==> src/rtl/run_control_pkg.sv <==
// rtl/run_control_pkg.sv - shared run-control constants: host opcodes, halt causes, FSM states
package run_control_pkg;

  typedef enum logic [2:0] {
    OP_RUN     = 3'd0,
    OP_HALT    = 3'd1,
    OP_STEP    = 3'd2,
    OP_SET_BP  = 3'd3,
    OP_CLR_BP  = 3'd4,
    OP_CLR_CNT = 3'd5
  } op_e;

  typedef enum logic [1:0] {
    CAUSE_NONE = 2'd0,
    CAUSE_HOST = 2'd1,
    CAUSE_BP   = 2'd2,
    CAUSE_STEP = 2'd3
  } cause_e;

  typedef enum logic [1:0] {
    ST_HALTED   = 2'd0,
    ST_RUNNING  = 2'd1,
    ST_STEPPING = 2'd2
  } state_e;

  // A STEP argument of zero still executes one instruction.
  function automatic logic [31:0] step_load_value(input logic [31:0] arg);
    return (arg == 32'd0) ? 32'd1 : arg;
  endfunction

endpackage

==> src/rtl/run_counter.sv <==
// rtl/run_counter.sv - step down-counter and retired-instruction up-counter
// Ports: clk, reset (sync, active-high); step_load/step_val load the step count,
// step_dec decrements it; ret_inc increments retired (wraps), ret_clr zeroes it
// and wins over a coincident increment; step_cnt, retired are the register values.
module run_counter (
  input  logic        clk,
  input  logic        reset,
  input  logic        step_load,
  input  logic [31:0] step_val,
  input  logic        step_dec,
  input  logic        ret_inc,
  input  logic        ret_clr,
  output logic [31:0] step_cnt,
  output logic [31:0] retired
);

  logic [31:0] step_q;
  logic [31:0] retired_q;

  always_ff @(posedge clk) begin
    if (reset) begin
      step_q    <= 32'd0;
      retired_q <= 32'd0;
    end else begin
      if (step_load) begin
        step_q <= step_val;
      end else if (step_dec) begin
        step_q <= step_q - 32'd1;
      end
      if (ret_clr) begin
        retired_q <= 32'd0;
      end else if (ret_inc) begin
        retired_q <= retired_q + 32'd1;
      end
    end
  end

  assign step_cnt = step_q;
  assign retired  = retired_q;

endmodule

==> src/rtl/run_control.sv <==
// rtl/run_control.sv - processor run/halt/step controller with one PC breakpoint
// Ports: clk, reset (sync, active-high); host command channel cmd_valid/cmd_ready/
// cmd_op/cmd_arg with cmd_err pulse; pc in; cpu_en execution gate; halted,
// halt_cause status; retired count of enabled cycles.
module run_control
  import run_control_pkg::*;
#(
  parameter bit RUN_ON_RESET = 1'b1
) (
  input  logic        clk,
  input  logic        reset,
  input  logic        cmd_valid,
  output logic        cmd_ready,
  input  logic [2:0]  cmd_op,
  input  logic [31:0] cmd_arg,
  input  logic [31:0] pc,
  output logic        cpu_en,
  output logic        halted,
  output logic [1:0]  halt_cause,
  output logic [31:0] retired,
  output logic        cmd_err
);

  state_e      state_q, state_d;
  cause_e      cause_q, cause_d;
  logic        skip_q, skip_d;
  logic        bp_en_q, bp_en_d;
  logic [31:0] bp_addr_q, bp_addr_d;
  logic        err_q, err_d;

  logic        acc;
  logic        bp_hit;
  logic        step_load;
  logic        step_dec;
  logic        ret_clr;
  logic [31:0] step_cnt;

  assign cmd_ready = !reset;
  assign acc       = cmd_valid && cmd_ready;
  // skip_bp lets the instruction sitting on the breakpoint execute once after resume.
  assign bp_hit    = bp_en_q && (pc == bp_addr_q) && !skip_q;
  assign cpu_en    = (state_q != ST_HALTED) && !bp_hit;
  assign halted    = (state_q == ST_HALTED);
  assign halt_cause = cause_q;
  assign cmd_err   = err_q;

  assign step_dec = (state_q == ST_STEPPING) && cpu_en;
  assign ret_clr  = acc && (cmd_op == OP_CLR_CNT);

  always_comb begin
    state_d   = state_q;
    cause_d   = cause_q;
    skip_d    = skip_q;
    bp_en_d   = bp_en_q;
    bp_addr_d = bp_addr_q;
    err_d     = 1'b0;
    step_load = 1'b0;

    if (cpu_en) begin
      skip_d = 1'b0;
    end

    if (acc) begin
      case (cmd_op)
        OP_RUN: begin
          if (state_q == ST_HALTED) begin
            state_d = ST_RUNNING;
            skip_d  = 1'b1;
          end else begin
            err_d = 1'b1;
          end
        end
        OP_STEP: begin
          if (state_q == ST_HALTED) begin
            state_d   = ST_STEPPING;
            skip_d    = 1'b1;
            step_load = 1'b1;
          end else begin
            err_d = 1'b1;
          end
        end
        OP_SET_BP: begin
          bp_en_d   = 1'b1;
          bp_addr_d = cmd_arg;
        end
        OP_CLR_BP:  bp_en_d = 1'b0;
        OP_HALT:    ;
        OP_CLR_CNT: ;
        default:    err_d = 1'b1;
      endcase
    end

    // Halt conditions only arise while executing; ordering encodes HOST > BP > STEP.
    if (state_q != ST_HALTED) begin
      if (acc && (cmd_op == OP_HALT)) begin
        state_d = ST_HALTED;
        cause_d = CAUSE_HOST;
      end else if (bp_hit) begin
        state_d = ST_HALTED;
        cause_d = CAUSE_BP;
      end else if ((state_q == ST_STEPPING) && cpu_en && (step_cnt == 32'd1)) begin
        state_d = ST_HALTED;
        cause_d = CAUSE_STEP;
      end
    end
  end

  always_ff @(posedge clk) begin
    if (reset) begin
      state_q   <= RUN_ON_RESET ? ST_RUNNING : ST_HALTED;
      cause_q   <= CAUSE_NONE;
      skip_q    <= 1'b0;
      bp_en_q   <= 1'b0;
      bp_addr_q <= 32'd0;
      err_q     <= 1'b0;
    end else begin
      state_q   <= state_d;
      cause_q   <= cause_d;
      skip_q    <= skip_d;
      bp_en_q   <= bp_en_d;
      bp_addr_q <= bp_addr_d;
      err_q     <= err_d;
    end
  end

  run_counter u_counter (
    .clk       (clk),
    .reset     (reset),
    .step_load (step_load),
    .step_val  (step_load_value(cmd_arg)),
    .step_dec  (step_dec),
    .ret_inc   (cpu_en),
    .ret_clr   (ret_clr),
    .step_cnt  (step_cnt),
    .retired   (retired)
  );

endmodule

==> config.mk <==
export PLATFORM = asap7
export DESIGN_NAME = run_control
export DESIGN_NICKNAME = d
export VERILOG_FILES = /design/src/rtl/run_control_pkg.sv /design/src/rtl/run_counter.sv /design/src/rtl/run_control.sv
export SDC_FILE = /design/constraint.sdc
export NUM_CORES = 1
export LEC_CHECK = 0
export BUFFER_PORTS_ARGS = -buffer_cell BUFx4_ASAP7_75t_R
export CAP_MARGIN = 20
export CORE_AREA = 1.5 1.5 17.5 17.7
export CORNER = WC
export CTS_BUF_LIST = BUFx4_ASAP7_75t_R
export DETAILED_ROUTE_END_ITERATION = 8
export DIE_AREA = 0 0 19 19.2
export GPL_TIMING_DRIVEN = 0
export HOLD_SLACK_MARGIN = 12.0
export PLACE_DENSITY_LB_ADDON = 0.08
export SYNTH_ARGS = -nofsm -noshare
export SYNTH_HDL_FRONTEND = slang
export SYNTH_SLANG_ARGS = --single-unit
export TNS_END_PERCENT = 20
==> constraint.sdc <==
# times in ps, capacitances in fF
create_clock -name clk -period 910 [get_ports clk]
set_clock_uncertainty 10 [all_clocks]
set_input_delay 45.5 -clock clk [delete_from_list [all_inputs] [get_ports clk]]
set_output_delay 45.5 -clock clk [all_outputs]
set_load 1 [all_outputs]
==> flow_metrics.tcl, run 1 <==
set metrics [dict create \
    status "completed" \
    fp-row-count 59 \
    nNetsFinal 938 \
    synthCells 709 \
    synthesis.nets 779 \
    rsz0062_at_grt "no" \
    die_h_um 19.2 \
    synth_common_cells "DFFHQNx1, BUFx2, INVx1" \
    busiest_layer "M2" \
    yosysSeqAreaShare 0.340 \
    dieWidth_um 19 \
    cts_tree "built" \
    die-area_um2 365 \
    io_buffer_count 106 \
    p_total_w 0.000193 \
    yosysUniqueCellTypes 36 \
    grtUsagem4 0.0226 \
    drt.antenna.violating_nets 0 \
    cts_max_level 3 \
    slew_headroom 0.525 \
    cts-buffers-inserted 9 \
    syn-cell-area_um2 88.3 \
    overflow 0 \
    clk_latency_ps 100 \
    r2r_slack_ps 229 \
    required_ps 855 \
    drive_above_1_share 0.452 \
    syn_to_final_growth_pct 21.4 \
    arrival_ps 665 \
    vias 7286 \
    initial_core_util 0.347 \
    worstMarginPinSlew_ps 152 \
    path_clk_slew_ps 49 \
    place_congestion 0.566 \
    finalCriticalPeriod_ps 720 \
    grtUsagem2 0.183 \
    postCtsSetupBuffers 0 \
    start_kind "register" \
    report.final.slew_viol_count 0 \
    cap_violations 0 \
    viasPerCell 7.35 \
    cts_hold_buf 40 \
    ys_async_sr_fraction 0 \
    synth_area_leaders "DFFHQNx1, BUFx2, OA211x2" \
    avgRoutedWirePerCell_um 2.51 \
    drt_iter0_markers 169 \
    yosysTopAreaCell "DFFHQNx1" \
    drc 0 \
    max_freq_mhz 1390 \
    cts_resized 0 \
    fin_ws_ps 190 \
    synth-seq-cells 103 \
    setup_viol 0 \
    core_area_um2 255 \
    power.density_nw_per_um2 1800 \
    ys_warn_count 1 \
    hold_viol 0 \
    n_antenna_cell 0 \
    ios 108 \
    cts_root_buf "BUFx4" \
    synth_top_cell_area_share 0.340 \
    drt_pass1_iterations 4 \
    grt_usage 0.0806 \
    wirelength_mm 2.49 \
    end_kind "output pin" \
    vdd_drop_max_v 0.000666 \
    syn_area_per_cell_um2 0.124 \
    grt_pass1_vias 6723 \
    gr-usage-m3 0.162 \
    grt_max_degree 18 \
    criticalPathCategory "reg -> out" \
    hp-class "in -> reg" \
    post-place-ws_ps 245 \
    synth.most_common_cell "DFFHQNx1" \
    power.leakage_nw 1640 \
    tns_ps 0 \
    grt_pass1_wl_mm 3.69 \
    finalCritPeriodShare 0.791 \
    path_max_fanout 10 \
    ys.flop_type "DFFHQNx1" \
    dpl.hpwl_mm 1.93 \
    final_util 0.421 \
    max-clock-path-buffers 2 \
    clock_sinks 103 \
]
area by class of cell:
class | instances | area [µm²]
Inverter | 76 | 3.32
Fill cell | 1345 | 147
Timing Repair Buffer | 148 | 13.9
Buffer | 93 | 7.06
Multi-Input combinational cell | 437 | 47.8
Sequential cell | 103 | 30.0
Clock inverter | 6 | 0.569
Clock buffer | 10 | 1.02
Tap cell | 118 | 3.44
layer usage:
layer,part of all wire,wire (µm)
M2,0.40,996
M3,0.47,1170
M4,0.090,224
M5,0.038,95
M6,0,0
M7,0,0
cells in the final DEF, fill, tap and decap left out, types with 8 or more instances in the layout:
| cell type | n |
|---|---|
| BUFx4 | 117 |
| AO221x1 | 12 |
| AND4x1 | 24 |
| INVx1 | 76 |
| NOR2x1 | 16 |
| OR2x2 | 10 |
| AOI211x1 | 9 |
| AO21x1 | 14 |
| OAI21x1 | 28 |
| OA211x2 | 54 |
| XOR2x2 | 14 |
| NAND2x1 | 49 |
| OR3x1 | 30 |
| XNOR2x2 | 10 |
| BUFx2 | 129 |
| OR4x1 | 24 |
| AOI21x1 | 11 |
| OA21x2 | 23 |
| AO22x1 | 8 |
| DFFHQNx1 | 103 |
| AND3x1 | 32 |
| AO32x1 | 15 |
| AND2x2 | 22 |
flip-flops by register name (all words and copies together) (netlist names):
name	count
bp_addr_q	32
bp_en_q	1
cmd_err	1
halt_cause	2
skip_q	1
state_q	2
u_counter.retired	32
u_counter.step_cnt	32
cell families (layout without fill, tap and decap cells):
kind of cell           Yosys count  in the layout  synth area share
buffers and inverters          169            333             0.118
AO/OA/AOI/OAI                  188            188             0.259
XOR/XNOR                        25             25            0.0456
AND/OR/NAND/NOR                224            224             0.237
flip-flops                     103            103             0.340
report_power, final:
part           switching (W)  internal (W)  leakage [nW]
sequential        0.00000144      0.000106           261
combinational      0.0000113     0.0000151          1350
clock              0.0000384     0.0000187          26.0
total              0.0000512      0.000140          1640
stage by stage:
stage	instances	instance area (µm²)	hold slack, ps
floorplan	709	88.3	44.0
global placement	933	103	90.6
detailed placement	933	103	90.8
CTS	989	107	16.6
global route	991	107	12.5
finish	991	107	22.0
worst max-delay path: stages, from the launching register on:
cell      delay, ps
DFFHQNx1        119
AND2x2           51
OR5x1            72
OR4x1            61
OR4x1            77
NAND2x1          30
BUFx2            64
INVx1            38
BUFx4            50
final timing paths:
check | endpoint | start | cells past startpoint
setup / recovery | cpu_en | bp_addr_q[28]$_SDFFE_PP0P_ | 8
hold / removal | bp_addr_q[0]$_SDFFE_PP0P_ | cmd_arg[0] | 3
setup reg to reg | u_counter.step_cnt[18]$_SDFFE_PP0P_ | bp_addr_q[28]$_SDFFE_PP0P_ | 9
hold reg to reg | u_counter.step_cnt[9]$_SDFFE_PP0P_ | u_counter.step_cnt[9]$_SDFFE_PP0P_ | 1
Note: power is estimated with default switching activity, not from simulation.
==> run 2: changes to the inputs <==
--- a/config.mk
+++ b/config.mk
@@ -5,13 +5,14 @@
 export SDC_FILE = /design/constraint.sdc
 export NUM_CORES = 1
 export LEC_CHECK = 0
+export ABC_AREA = 1
 export BUFFER_PORTS_ARGS = -buffer_cell BUFx4_ASAP7_75t_R
 export CAP_MARGIN = 20
-export CORE_AREA = 1.5 1.5 17.5 17.7
+export CORE_AREA = 1.5 1.5 19.5 19.7
 export CORNER = WC
 export CTS_BUF_LIST = BUFx4_ASAP7_75t_R
 export DETAILED_ROUTE_END_ITERATION = 8
-export DIE_AREA = 0 0 19 19.2
+export DIE_AREA = 0 0 21 21.2
 export GPL_TIMING_DRIVEN = 0
 export HOLD_SLACK_MARGIN = 12.0
 export PLACE_DENSITY_LB_ADDON = 0.08
==> constraint.sdc (replaced) <==
# times in ps, capacitances in fF
create_clock -name clk -period 700 [get_ports clk]
set_clock_uncertainty 10 [all_clocks]
set_input_delay 35 -clock clk [delete_from_list [all_inputs] [get_ports clk]]
set_output_delay 35 -clock clk [all_outputs]
set_load 1 [all_outputs]
==> run 2 against run 1 <==
Against the previous run:
- total power grew 38%
- synthesized cell count grew 31%
- via count grew 17%
- register-to-register slack lost 83 ps
- setup slack lost 120 ps
- sequential cell count is the same
- critical path type unchanged
==> flow_metrics.tcl, run 2 <==
set metrics [dict create \
    status "completed" \
    fp-row-count 66 \
    critPathSlowestCell "DFFHQNx1" \
    slowest_delay_ps 134 \
    dpl.hpwl_mm 2.38 \
    syn_to_final_growth_pct 19.6 \
    cts-buffers-inserted 9 \
    layout_commonest_cell "NAND2x1" \
    final_cell_mix "NAND2x1, BUFx4, INVx1, BUFx2, DFFHQNx1" \
    yosys.area_share.adder 0 \
    hold_viol 0 \
    finalCritPeriodShare 0.898 \
    path_clk_slew_ps 54 \
    slew_headroom 0.553 \
    ys_async_sr_fraction 0 \
    synthSimpleGateAreaFrac 0.339 \
    yosysSeqAreaShare 0.269 \
    arrival_ps 584 \
    setup_viol 0 \
    nNetsFinal 1191 \
    max-clock-path-buffers 2 \
    clk_latency_ps 107 \
    die-area_um2 445 \
    cts_tree "built" \
    die_h_um 21.2 \
    whs_ps 17.5 \
    power.leakage_nw 1890 \
    path_buf_inv 4 \
    ios 108 \
    drc 0 \
    cts_root_buf "BUFx4" \
    vdd_drop_max_v 0.000789 \
    synth-compound-area-share 0.241 \
    ys.flop_type "DFFHQNx1" \
    grt_pass1_vias 7801 \
    synthesis.nets 1000 \
    hp-class "in -> reg" \
    cp_cell_sequence "NOR2x2 -> AOI21x1 -> NAND2x1 -> NOR2x2 -> NAND2x2 -> NOR3x2 -> AO21x1 -> BUFx6f -> INVx11 -> BUFx12f -> BUFx4" \
    criticalPathCategory "reg -> out" \
    grt_pass1_wl_mm 4.47 \
    syn-cell-area_um2 112 \
    tns_ps 0 \
    syn_area_per_cell_um2 0.120 \
    synth.most_common_cell "NAND2x1" \
    p_total_w 0.000267 \
    end_kind "output pin" \
    drt_iter0_markers 121 \
    wirelength_mm 3.02 \
    overflow 0 \
    crit_top_cell "NOR2x2" \
    synthCells 930 \
    synth_comb_area_leader "simple AND/OR/NAND/NOR gates" \
    clock_sinks 103 \
    cp_top_family "simple AND/OR/NAND/NOR gates" \
    drt.antenna.violating_nets 0 \
    io_buffer_count 107 \
    rsz0062_at_grt "no" \
    cts_hold_buf 68 \
    cap_violations 0 \
    dieWidth_um 21 \
    report.final.slew_viol_count 0 \
    synth_common_cells "NAND2x1, INVx1, DFFHQNx1" \
    yosysTopAreaCell "DFFHQNx1" \
    cts_resized 0 \
    synth-xor-area-share 0.0606 \
    place_congestion 0.550 \
    path_max_fanout 10 \
    grt_usage 0.0814 \
    grt_max_degree 19 \
    viasPerCell 6.79 \
    worstMarginPinSlew_ps 143 \
    core_area_um2 320 \
    fillers 1765 \
    required_ps 655 \
    finalCriticalPeriod_ps 629 \
    synth_area_leaders "DFFHQNx1, NAND2x1, AOI21x1" \
    drive_above_1_share 0.342 \
    drt_pass1_iterations 2 \
    start_kind "register" \
    synth_top_cell_area_share 0.269 \
    postCtsSetupBuffers 0 \
    yosysUniqueCellTypes 40 \
    ys_warn_count 1 \
    max_freq_mhz 1590 \
    vias 8539 \
    synth-seq-cells 103 \
    avgRoutedWirePerCell_um 2.40 \
    initial_core_util 0.348 \
    power.density_nw_per_um2 2000 \
    n_antenna_cell 0 \
    cts_max_level 3 \
]
## run 2: cell types whose count changed after synthesis, sizes merged, moves of 40 or more
cell and delta:
AOI21 +87, BUF -46, INV +40, NAND2 +93, NOR2 +76, OA211 -43
## run 2: layer usage
metal / global-route usage / vias to the layer above / routed length (µm)
M7: 0 / - / 0
M6: 0 / 0 / 0
M5: 0.0227 / 2 / 94
M4: 0.0152 / 79 / 178
M3: 0.152 / 307 / 1360
M2: 0.207 / 4719 / 1380
M1: - / 3432 / -
## run 2: layout make-up
type / count / area (µm²) / share of cell area
multi-input cells: 664 / 71.4 / 0.535
flip-flops and latches: 103 / 30.0 / 0.225
repair buffers: 180 / 16.2 / 0.122
inverters: 116 / 5.38 / 0.0403
plain buffers: 47 / 4.72 / 0.0354
well taps: 132 / 3.85 / 0.0288
clock buffers: 9 / 0.919 / 0.00688
clock inverters: 7 / 0.904 / 0.00677
## run 2: path summary, 6_finish.rpt
kind / slack [ps] / endpoint / cells after the start / from
worst min register to register: 71 / bp_addr_q[24]$_SDFFE_PP0P_ / 1 / bp_addr_q[24]$_SDFFE_PP0P_
worst max register to register: 145 / u_counter.step_cnt[5]$_SDFFE_PP0P_ / 11 / bp_addr_q[5]$_SDFFE_PP0P_
worst min-delay path: 18 / u_counter.step_cnt[3]$_SDFFE_PP0P_ / 5 / cmd_arg[3]
worst max-delay path: 71 / cpu_en / 11 / bp_addr_q[5]$_SDFFE_PP0P_
## run 2: where the power goes
part | total (W) | switching (W) | internal, W
clock network | 0.0000785 | 0.0000550 | 0.0000235
registers | 0.000140 | 0.00000176 | 0.000138
logic | 0.0000485 | 0.0000234 | 0.0000236
total | 0.000267 | 0.0000801 | 0.000185
## run 2: metrics by stage
step	utilization	instance area (µm²)	cells	setup WS, ps
finish	0.417	133	1258	71.2
global placement	0.394	126	1169	153
global route	0.417	133	1258	43.5
detailed placement	0.394	126	1169	157
floorplan	-	112	930	245
CTS	0.415	133	1253	61.9
## run 2: worst register-to-register path, stage by stage (launching register included)
cell	delay, ps
DFFHQNx1	134
NOR2x2	45
AOI21x1	27
NAND2x1	23
NOR2x2	21
NAND2x2	22
NOR2x1	22
NAND2x1	18
OAI21x1	70
NAND2x2	74
AND2x4	51
NOR2x2	14
## run 2: cells by family (layout without fill, tap and decap cells)
| logic type | after synthesis | in the layout |
|---|---|---|
| xor gates and xnor gates | 42 | 42 |
| buffers and inverters | 163 | 359 |
| DFF | 103 | 103 |
| AOI/OAI and AO/OA | 237 | 237 |
| and+or+nand+nor | 385 | 385 |
==> run 3: changes to the inputs <==
--- a/config.mk
+++ b/config.mk
@@ -8,14 +8,15 @@
 export ABC_AREA = 1
 export BUFFER_PORTS_ARGS = -buffer_cell BUFx4_ASAP7_75t_R
 export CAP_MARGIN = 20
-export CORE_AREA = 1.5 1.5 19.5 19.7
+export CORE_AREA = 1 1 19 19.2
 export CORNER = WC
 export CTS_BUF_LIST = BUFx4_ASAP7_75t_R
 export DETAILED_ROUTE_END_ITERATION = 8
-export DIE_AREA = 0 0 21 21.2
+export DIE_AREA = 0 0 20 20.2
 export GPL_TIMING_DRIVEN = 0
 export HOLD_SLACK_MARGIN = 12.0
 export PLACE_DENSITY_LB_ADDON = 0.08
+export RECOVER_POWER = 100
 export SYNTH_ARGS = -nofsm -noshare
 export SYNTH_HDL_FRONTEND = slang
 export SYNTH_SLANG_ARGS = --single-unit
==> run 3 against run 2 <==
Against the previous run:
- utilization decreased by 1.2 points
- via count shrank 0.64%
- die area down 9.3%
- critical path type unchanged
- count of clock-buffer cells in the layout rose by 1
==> flow_metrics.tcl, run 3 (synthesis gave the netlist of run 2 again) <==
set metrics [dict create \
    finalCriticalPeriod_ps 632 \
    cts_root_buf "BUFx4" \
    dpl.hpwl_mm 2.31 \
    regToRegStartpoint "bp_addr_q[5]$_SDFFE_PP0P_" \
    drt_pass1_iterations 4 \
    min_from "cmd_arg[29]" \
    crit_top_cell "NOR2x2" \
    nNetsFinal 1180 \
    drc 0 \
    vias 8484 \
    grt_max_degree 16 \
    hp-class "in -> reg" \
    wirelength_mm 2.93 \
    path_max_fanout 10 \
    end_kind "output pin" \
    setup_viol 0 \
    avgRoutedWirePerCell_um 2.35 \
    clk_latency_ps 103 \
    power.leakage_nw 1830 \
    holdPathEnd "bp_addr_q[29]$_SDFFE_PP0P_" \
    dieWidth_um 20 \
    clock_sinks 103 \
    finalCritPeriodShare 0.902 \
    die-area_um2 404 \
    arrival_ps 587 \
    reg2reg_depth 12 \
    syn_to_final_growth_pct 17.5 \
    max_freq_mhz 1580 \
    worstMarginPinSlew_ps 189 \
    holdPathStages 5 \
    drt_iter0_markers 75 \
    path_clk_slew_ps 48 \
    rsz0062_at_grt "no" \
    post_dp_cell_area_um2 126 \
    report.final.slew_viol_count 0 \
    tns_ps 0 \
    drive_above_1_share 0.324 \
    viasPerCell 6.80 \
    start_kind "register" \
    critPathSlowestCell "DFFHQNx1" \
    hold_viol 0 \
    cts_tree "built" \
    n_antenna_cell 0 \
    die_h_um 20.2 \
    cts-buffers-inserted 9 \
    status "completed" \
    overflow 0 \
    required_ps 655 \
    grt_pass1_wl_mm 4.36 \
    cts_max_level 3 \
    criticalPathCategory "reg -> out" \
    rr_endpoint "u_counter.step_cnt[1]$_SDFFE_PP0P_" \
    initial_core_util 0.344 \
    slowest_delay_ps 130 \
    drt-m2-wl_mm 1.34 \
    final_cell_mix "NAND2x1, BUFx4, INVx1, BUFx2, DFFHQNx1" \
    grt_usage 0.0881 \
    vdd_drop_max_v 0.000743 \
    max-clock-path-buffers 2 \
    postCtsSetupBuffers 0 \
    grt_pass1_vias 7955 \
    wl_m3_mm 1.36 \
    power.density_nw_per_um2 1970 \
    cap_violations 0 \
    core_area_um2 324 \
    slew_headroom 0.409 \
    cp_cell_sequence "NOR2x2 -> AOI21x1 -> NAND2x1 -> NOR2x2 -> NAND2x2 -> NOR3x1 -> AO21x1 -> BUFx6f -> INVx11 -> BUFx12f -> BUFx4" \
    wl_m4_um 134 \
    place_congestion 0.558 \
    drt.antenna.violating_nets 0 \
    design_area_um2 131 \
    fp-row-count 67 \
    r2r_slack_ps 100 \
    ios 108 \
    io_buffer_count 107 \
    layout_commonest_cell "NAND2x1" \
]
[run 3: worst max-delay path, delay by kind of cell, from the launching register on]
kind,cells,cell delay [ps]
AOI/OAI and AO/OA,2,69
buffers and inverters,4,130
DFF,1,130
and+or+nand+nor,5,146
[run 3: area by class of cell]
class | instances | area, µm²
buffer | 47 | 3.98
inverter | 116 | 5.25
multi-input combinational | 664 | 71.2
timing repair buffer | 169 | 15.4
clock buffer | 10 | 1.02
clock inverter | 4 | 0.306
fill | 1776 | 193
tap | 134 | 3.91
sequential | 103 | 30.0
[run 3: how the worst max path moves through the flow]
stage                                                   start                                   to  slack (ps)  cells past startpoint
after global routing                bp_addr_q[5]$_SDFFE_PP0P_                               cpu_en          37                     11
after global placement              bp_addr_q[5]$_SDFFE_PP0P_   u_counter.step_cnt[5]$_SDFFE_PP0P_         150                     11
final                               bp_addr_q[5]$_SDFFE_PP0P_                               cpu_en          68                     11
after CTS                           bp_addr_q[5]$_SDFFE_PP0P_                               cpu_en          65                     11
after detailed placement            bp_addr_q[5]$_SDFFE_PP0P_   u_counter.step_cnt[5]$_SDFFE_PP0P_         154                     11
after floorplan           u_counter.step_cnt[18]$_SDFFE_PP0P_  u_counter.step_cnt[31]$_SDFFE_PP0P_         245                      9
[run 3: layer usage]
| metal | up-vias | share of wire | global-route usage |
|---|---|---|---|
| M7 | - | 0 | 0 |
| M1 | 3408 | - | - |
| M6 | 0 | 0 | 0 |
| M5 | 2 | 0.032 | 0.0245 |
| M2 | 4665 | 0.46 | 0.218 |
| M3 | 319 | 0.46 | 0.172 |
| M4 | 90 | 0.046 | 0.0146 |
[run 3: stage by stage]
stage                     setup WS (ps)  hold WS [ps]  cells  power, W  utilization
after detailed placement            154          72.1   1171  0.000190        0.390
after global routing               36.7          12.1   1247  0.000266        0.404
final                              68.4          17.3   1247  0.000258        0.404
after floorplan                     245          35.3    930  0.000172            -
after CTS                          65.2          12.1   1246  0.000261        0.408
after global placement              150          71.3   1171  0.000190        0.390
[run 3: where the power goes]
| group | switching (W) | leakage [nW] | total (W) | internal [W] |
|---|---|---|---|---|
| Sequential | 0.00000172 | 261 | 0.000140 | 0.000138 |
| Combinational | 0.0000231 | 1540 | 0.0000474 | 0.0000228 |
| Clock | 0.0000482 | 21.1 | 0.0000704 | 0.0000222 |
| Total | 0.0000730 | 1830 | 0.000258 | 0.000183 |
[run 3: timing repair]
action                                 CTS  global route
resized for setup                        0             0
hold buffers                            61             1
endpoints found under the hold margin   64             1
